--- src/rtl/iterator_table_mem_if.sv ---
// Request/response bundle between the iterator address generator and one
// per-namespace BASE/STRIDE table.
interface iterator_table_mem_if #(
    parameter int unsigned NS_INDEX_ID_BITS  = 5,
    parameter int unsigned BASE_STRIDE_WIDTH = 32
);
    logic                         read_req;
    logic [NS_INDEX_ID_BITS-1:0]  read_addr;
    logic                         write_req_base;
    logic [NS_INDEX_ID_BITS-1:0]  write_addr_base;
    logic [BASE_STRIDE_WIDTH-1:0] data_in_base;
    logic                         write_req_stride;
    logic [NS_INDEX_ID_BITS-1:0]  write_addr_stride;
    logic [BASE_STRIDE_WIDTH-1:0] data_in_stride;
    logic [BASE_STRIDE_WIDTH-1:0] iterator_base;
    logic [BASE_STRIDE_WIDTH-1:0] iterator_stride;
    logic                         rd_valid;
    logic                         init_busy;
    logic                         req_dropped;

    modport master (
        output read_req, read_addr,
        output write_req_base, write_addr_base, data_in_base,
        output write_req_stride, write_addr_stride, data_in_stride,
        input  iterator_base, iterator_stride, rd_valid, init_busy, req_dropped
    );

    modport slave (
        input  read_req, read_addr,
        input  write_req_base, write_addr_base, data_in_base,
        input  write_req_stride, write_addr_stride, data_in_stride,
        output iterator_base, iterator_stride, rd_valid, init_busy, req_dropped
    );
endinterface

--- src/rtl/iterator_table_mem.sv ---
// Per-namespace BASE/STRIDE table: cleared entry by entry after reset, then
// serves 1-cycle reads with write-first forwarding per array.
module iterator_table_mem #(
    parameter int unsigned NS_INDEX_ID_BITS  = 5,
    parameter int unsigned BASE_STRIDE_WIDTH = 32
) (
    input  logic                  clk_i,
    input  logic                  reset_i,
    iterator_table_mem_if.slave   mem_if
);
    localparam int unsigned DEPTH = 1 << NS_INDEX_ID_BITS;
    localparam logic [NS_INDEX_ID_BITS-1:0] LAST_IDX = NS_INDEX_ID_BITS'(DEPTH - 1);
    localparam logic [NS_INDEX_ID_BITS-1:0] ONE_IDX  = NS_INDEX_ID_BITS'(1);

    typedef enum logic [0:0] {
        ST_INIT  = 1'b0,
        ST_READY = 1'b1
    } state_e;

    state_e                        state_q;
    logic [NS_INDEX_ID_BITS-1:0]   clr_cnt_q;
    logic                          init_busy_q;
    logic                          rd_valid_q;
    logic                          req_dropped_q;
    logic [BASE_STRIDE_WIDTH-1:0]  base_q;
    logic [BASE_STRIDE_WIDTH-1:0]  stride_q;
    logic [BASE_STRIDE_WIDTH-1:0]  base_d;
    logic [BASE_STRIDE_WIDTH-1:0]  stride_d;
    logic                          any_req_s;

    logic [BASE_STRIDE_WIDTH-1:0]  base_mem   [DEPTH];
    logic [BASE_STRIDE_WIDTH-1:0]  stride_mem [DEPTH];

    // Read data with write-first forwarding, evaluated per array
    always_comb begin
        base_d    = base_mem[mem_if.read_addr];
        stride_d  = stride_mem[mem_if.read_addr];
        any_req_s = mem_if.read_req | mem_if.write_req_base | mem_if.write_req_stride;
        if (mem_if.write_req_base && (mem_if.write_addr_base == mem_if.read_addr)) begin
            base_d = mem_if.data_in_base;
        end else begin
            base_d = base_mem[mem_if.read_addr];
        end
        if (mem_if.write_req_stride && (mem_if.write_addr_stride == mem_if.read_addr)) begin
            stride_d = mem_if.data_in_stride;
        end else begin
            stride_d = stride_mem[mem_if.read_addr];
        end
    end

    // Array storage: zeroed by the clear pass, written by the generator once READY
    always_ff @(posedge clk_i) begin
        if (reset_i) begin
            if (state_q == ST_INIT) begin
                base_mem[clr_cnt_q]   <= '0;
                stride_mem[clr_cnt_q] <= '0;
            end else begin
                if (mem_if.write_req_base) begin
                    base_mem[mem_if.write_addr_base] <= mem_if.data_in_base;
                end
                if (mem_if.write_req_stride) begin
                    stride_mem[mem_if.write_addr_stride] <= mem_if.data_in_stride;
                end
            end
        end
    end

    // Control FSM with registered read data and status outputs
    always_ff @(posedge clk_i) begin
        if (!reset_i) begin
            state_q       <= ST_INIT;
            clr_cnt_q     <= '0;
            init_busy_q   <= 1'b1;
            base_q        <= '0;
            stride_q      <= '0;
            rd_valid_q    <= 1'b0;
            req_dropped_q <= 1'b0;
        end else begin
            case (state_q)
                ST_INIT: begin
                    clr_cnt_q  <= clr_cnt_q + ONE_IDX;
                    rd_valid_q <= 1'b0;
                    if (any_req_s) begin
                        req_dropped_q <= 1'b1;
                    end
                    if (clr_cnt_q == LAST_IDX) begin
                        state_q     <= ST_READY;
                        init_busy_q <= 1'b0;
                    end
                end
                ST_READY: begin
                    rd_valid_q <= mem_if.read_req;
                    if (mem_if.read_req) begin
                        base_q   <= base_d;
                        stride_q <= stride_d;
                    end
                end
                default: begin
                    state_q     <= ST_INIT;
                    clr_cnt_q   <= '0;
                    init_busy_q <= 1'b1;
                    rd_valid_q  <= 1'b0;
                end
            endcase
        end
    end

    assign mem_if.iterator_base   = base_q;
    assign mem_if.iterator_stride = stride_q;
    assign mem_if.rd_valid        = rd_valid_q;
    assign mem_if.init_busy       = init_busy_q;
    assign mem_if.req_dropped     = req_dropped_q;

endmodule

--- src/flat_wrapper.sv ---
// flat-port wrapper written by rule: the top's interface ports become plain ports
module iterator_table_mem_flat 
#(
    parameter int unsigned NS_INDEX_ID_BITS  = 5,
    parameter int unsigned BASE_STRIDE_WIDTH = 32
)
  (clk_i, reset_i, mem_if_read_req, mem_if_read_addr, mem_if_write_req_base, mem_if_write_addr_base, mem_if_data_in_base, mem_if_write_req_stride, mem_if_write_addr_stride, mem_if_data_in_stride, mem_if_iterator_base, mem_if_iterator_stride, mem_if_rd_valid, mem_if_init_busy, mem_if_req_dropped);
  iterator_table_mem_if #(.NS_INDEX_ID_BITS(NS_INDEX_ID_BITS), .BASE_STRIDE_WIDTH(BASE_STRIDE_WIDTH)) mem_if_i ();
  input  logic clk_i;
  input  logic reset_i;
  input wire logic [$bits(mem_if_i.read_req)-1:0] mem_if_read_req;
  input wire logic [$bits(mem_if_i.read_addr)-1:0] mem_if_read_addr;
  input wire logic [$bits(mem_if_i.write_req_base)-1:0] mem_if_write_req_base;
  input wire logic [$bits(mem_if_i.write_addr_base)-1:0] mem_if_write_addr_base;
  input wire logic [$bits(mem_if_i.data_in_base)-1:0] mem_if_data_in_base;
  input wire logic [$bits(mem_if_i.write_req_stride)-1:0] mem_if_write_req_stride;
  input wire logic [$bits(mem_if_i.write_addr_stride)-1:0] mem_if_write_addr_stride;
  input wire logic [$bits(mem_if_i.data_in_stride)-1:0] mem_if_data_in_stride;
  output wire logic [$bits(mem_if_i.iterator_base)-1:0] mem_if_iterator_base;
  output wire logic [$bits(mem_if_i.iterator_stride)-1:0] mem_if_iterator_stride;
  output wire logic [$bits(mem_if_i.rd_valid)-1:0] mem_if_rd_valid;
  output wire logic [$bits(mem_if_i.init_busy)-1:0] mem_if_init_busy;
  output wire logic [$bits(mem_if_i.req_dropped)-1:0] mem_if_req_dropped;
  assign mem_if_i.read_req = mem_if_read_req;
  assign mem_if_i.read_addr = mem_if_read_addr;
  assign mem_if_i.write_req_base = mem_if_write_req_base;
  assign mem_if_i.write_addr_base = mem_if_write_addr_base;
  assign mem_if_i.data_in_base = mem_if_data_in_base;
  assign mem_if_i.write_req_stride = mem_if_write_req_stride;
  assign mem_if_i.write_addr_stride = mem_if_write_addr_stride;
  assign mem_if_i.data_in_stride = mem_if_data_in_stride;
  assign mem_if_iterator_base = mem_if_i.iterator_base;
  assign mem_if_iterator_stride = mem_if_i.iterator_stride;
  assign mem_if_rd_valid = mem_if_i.rd_valid;
  assign mem_if_init_busy = mem_if_i.init_busy;
  assign mem_if_req_dropped = mem_if_i.req_dropped;
  iterator_table_mem #(.NS_INDEX_ID_BITS(NS_INDEX_ID_BITS), .BASE_STRIDE_WIDTH(BASE_STRIDE_WIDTH)) u_core (.clk_i(clk_i), .reset_i(reset_i), .mem_if(mem_if_i));
endmodule
--- config.mk ---
export PLATFORM = ihp-sg13g2
export DESIGN_NAME = iterator_table_mem_flat
export DESIGN_NICKNAME = d
export VERILOG_FILES = /design/src/rtl/iterator_table_mem_if.sv /design/src/rtl/iterator_table_mem.sv /design/src/flat_wrapper.sv
export SDC_FILE = /design/constraint.sdc
export NUM_CORES = 2
export LEC_CHECK = 0
export BUFFER_PORTS_ARGS = -buffer_cell sg13g2_buf_1
export CAP_MARGIN = 20
export CORE_UTILIZATION = 50
export CTS_BUF_LIST = sg13g2_buf_16
export DETAILED_ROUTE_END_ITERATION = 7
export PLACE_DENSITY = 0.67
export SLEW_MARGIN = 40
export SYNTH_ARGS = -nofsm -noshare
export SYNTH_HDL_FRONTEND = slang
export SYNTH_SLANG_ARGS = --single-unit
--- constraint.sdc ---
create_clock -name clk_i -period 1.6 [get_ports clk_i]
set_clock_uncertainty 0.05 [all_clocks]
set_input_delay 0.32 -clock clk_i [delete_from_list [all_inputs] [get_ports clk_i]]
set_output_delay 0.32 -clock clk_i [all_outputs]
set_load 0.02 [all_outputs]
==> results.sh <==
export IMPL_place_hpwl_mm=332.8
export IMPL_setup_ws_ns=-0.1076
export IMPL_fmax_ghz=0.5856
export IMPL_crit_type="register to register"
export IMPL_rr_worst_depth=9
export IMPL_cp_end_kind="register"
export IMPL_first_pass_iters=5
export IMPL_ys_seq_area_share_pct=55.52
export IMPL_critPathSlowestCell="dfrbpq_2"
export IMPL_hp_class="primary input to register"
export IMPL_hold_end="u_core.stride_mem[3][11]"
export IMPL_yosysUniqueCellTypes=40
export IMPL_slew_viol_final=0
export IMPL_worstMarginPinSlew_ns=0.3983
export IMPL_max_vdd_ir_drop_uv=44460
export IMPL_drt_wl_total_mm=435.4
export IMPL_std_cell_rows=161
export IMPL_grt_setup_unrepaired="true"
export IMPL_swShare_pct=15.32
export IMPL_die_w_um=646.8
export IMPL_cp_cell_sequence="buf_8 > nand3_1 > buf_2 > mux2_1 > nor2_2 > nand2_2 > buf_8 > buf_8 > o21ai_1"
export IMPL_critPathMaxFanout=8
export IMPL_postLayoutCoreUtil_pct=63.74
export IMPL_dieHeight_um=646.8
export IMPL_seqPwrFrac_pct=56.1
export IMPL_clkTransAtPathRegs_ns=0.03
export IMPL_initial_core_util_pct=50.29
export IMPL_synthCells=9462
export IMPL_ys_ff_latch=2121
export IMPL_numCtsBuffers=347
export IMPL_comb_power_share_pct=3.9
export IMPL_wl_metal2_mm=228.6
export IMPL_clk_latency_ns=0.46
export IMPL_layout_drive_gt1_share_pct=15.85
export IMPL_synthToLayoutAreaGrowth_pct=26.74
export IMPL_whs_path_depth=4
export IMPL_grt_pass1_vias=79070
export IMPL_r2r_start="u_core.state_q"
export IMPL_viasPerCell=6.189
export IMPL_drv_fanout=1
export IMPL_fin_hold_ws_ns=0.1466
export IMPL_dr_wl_metal4_mm=25.59
export IMPL_mostFrequentLayoutCells="o21ai_1, tiehi, dfrbpq_1"
export IMPL_cts_max_level=6
export IMPL_grt_first_pass_wirelength_mm=626.8
export IMPL_routed_via_count=81790
export IMPL_cpPeakStageDelay_ns=0.23
export IMPL_nWellTaps=0
export IMPL_hp_start="mem_if_data_in_stride[11]"
export IMPL_pin_count=151
export IMPL_p_leak_nw=10410
export IMPL_grtUsageTotal_pct=12.83
export IMPL_post_route_period_util_pct=106.7
export IMPL_drtIter0Drc=5632
export IMPL_synth_top_area_cell="dfrbpq_1"
export IMPL_setup_viol=480
export IMPL_intPower_w=0.1087
export IMPL_violations="fanout limit, setup timing"
export IMPL_start_kind="register"
export IMPL_synth_top_area_share_pct=55.52
export IMPL_clock_root_buffer="buf_16"
export IMPL_antenna_found_initial=10
export IMPL_drtAntennaViolNets=0
export IMPL_fp_coreArea_um2=372200
export IMPL_r2r_end="u_core.base_mem[7][1]"
export IMPL_layout_commonest_cell="o21ai_1"
export IMPL_synth_area_um2=187200
export IMPL_yosys_most_used_dff="dfrbpq_1"
export IMPL_finalCriticalPeriod_ns=1.708
export IMPL_yosys_warnings=1
export IMPL_port_buffers=150
export IMPL_p_per_area_nw_per_um2=541.1
export IMPL_dieArea_um2=418400
export IMPL_syn_area_per_cell_um2=19.78
export IMPL_finalHoldViolCount=0
export IMPL_slew_limit_headroom_pct=84.12
export IMPL_wl_per_cell_um=32.94
export IMPL_overflow=0
export IMPL_cts_buffer_depth=4
export IMPL_clkSinkCount=2121
export IMPL_crit_start="u_core.state_q"
export IMPL_critical_path_top_delay_family="buffers and inverters"
export IMPL_crit_required_ns=1.87
export IMPL_clockPowerShare_pct=40.0
export IMPL_final_nets=13270
export IMPL_drcViolationCount=0
export IMPL_crit_arrival_ns=1.98
export IMPL_grt_max_degree=17
export IMPL_r2r_slack_ns=-0.11
export IMPL_p_sw_w=0.01967
export IMPL_cts_tree="built"
export IMPL_gpl_final_weighted_congestion=0.5300
export IMPL_synth_area_leaders="dfrbpq_1, o21ai_1, nand2_1, mux4_1, buf_8"
export IMPL_critPathBufInv=4
export IMPL_drv_cap=0
export IMPL_status="complete, but fails checks"
export IMPL_crit_top_cell="buf_8"
export IMPL_wl_metal3_mm=180.8
final cells by class:
class / count / area [um^2]
antenna: 2 / 10.89
clock buffer: 378 / 17150
clock inverter: 1 / 5.443
fill: 17230 / 135000
inverter: 38 / 214.1
multi-input combinational: 6248 / 64230
sequential: 2121 / 103900
tie: 2121 / 15390
timing repair buffer: 2307 / 36300
synth_stat cells (36+ instances only):
cell type / number
buf_8: 394
and4_1: 57
o21ai_1: 2487
nor2_1: 97
dfrbpq_1: 2121
buf_4: 194
nand2_2: 83
inv_1: 36
mux4_1: 317
nand2_1: 2086
nand3_1: 105
a22oi_1: 364
nand2b_1: 419
buf_2: 155
mux2_1: 81
buf_16: 84
buf_1: 227
routing by layer:
layer | track usage [%] | part of all wire, % | vias to the layer above
Metal1 | - | - | 40160
Metal2 | 32.15 | 53 | 38630
Metal3 | 19.61 | 42 | 2958
Metal4 | 0.6773 | 5.9 | 49
Metal5 | 0 | 0.095 | -
per-stage QoR:
stage                     cell area, um^2  power (W)  instances  setup TNS, ns  setup WS, ns
after floorplan                    202500    0.07575      11580              0       0.01606
after global placement             215000    0.07724      12710        -408.29       -0.3949
after detailed placement           215100    0.07728      12710        -482.49       -0.7439
after CTS                          232900     0.1281      13130       -0.07566      -0.01131
after global routing               237200     0.1306      13210         -51.29       -0.1632
final                              237200     0.1284      13220         -11.26       -0.1076
worst register-to-register path: cells and delay by family (launching register included):
family	cells	stage delay (ns)
buffers and inverters	4	0.53
and+or+nand+nor	3	0.49
DFF	1	0.23
muxes	1	0.18
AOI/OAI and AO/OA	1	0.10
power by group through the flow:
stage | Clock [W] | Sequential (W) | Combinational [W]
6_report | 0.0513 | 0.0720 | 0.00504
5_1_grt | 0.0533 | 0.0720 | 0.00539
4_1_cts | 0.0513 | 0.0720 | 0.00476
3_5_place_dp | 0 | 0.0726 | 0.00472
3_3_place_gp | 0 | 0.0726 | 0.00468
2_1_floorplan | 0 | 0.0725 | 0.00320
what timing repair did:
| action | 4_1_cts | 5_1_grt |
|---|---|---|
| hold endpoints to repair | 9 | 0 |
| hold buffers | 7 | 0 |
| resized for setup | 40 | 355 |
| setup buffers | 35 | 85 |
| pin swaps | 26 | 106 |
| setup endpoints to repair | 990 | 1310 |
state kept, by name, indices dropped and copies added (netlist names):
name / count
u_core.state_q: 1
u_core.mem_if.init_busy: 1
u_core.stride_mem: 1024
u_core.mem_if.iterator_base: 32
u_core.mem_if.iterator_stride: 32
u_core.base_mem: 1024
u_core.clr_cnt_q: 5
u_core.mem_if.req_dropped: 1
u_core.mem_if.rd_valid: 1
worst max path at each step:
| stage | endpoint | depth (start not counted) |
|---|---|---|
| floorplan | u_core.base_mem[20][11] | 11 |
| global placement | u_core.mem_if.iterator_stride[29] | 10 |
| detailed placement | u_core.stride_mem[26][2] | 11 |
| CTS | u_core.base_mem[24][14] | 10 |
| global route | u_core.base_mem[7][13] | 9 |
| finish | u_core.base_mem[7][1] | 9 |
kinds of logic after synthesis:
group,count (synthesis),synth area share (%)
multiplexers,400,7.261
AO/OA/AOI/OAI,2897,14.44
XOR/XNOR,10,0.07756
flip-flops,2121,55.52
AND/OR/NAND/NOR,2941,12.44
buffers and inverters,1092,10.25
other,1,0.003878
Power figures use the tool's default switching activity.
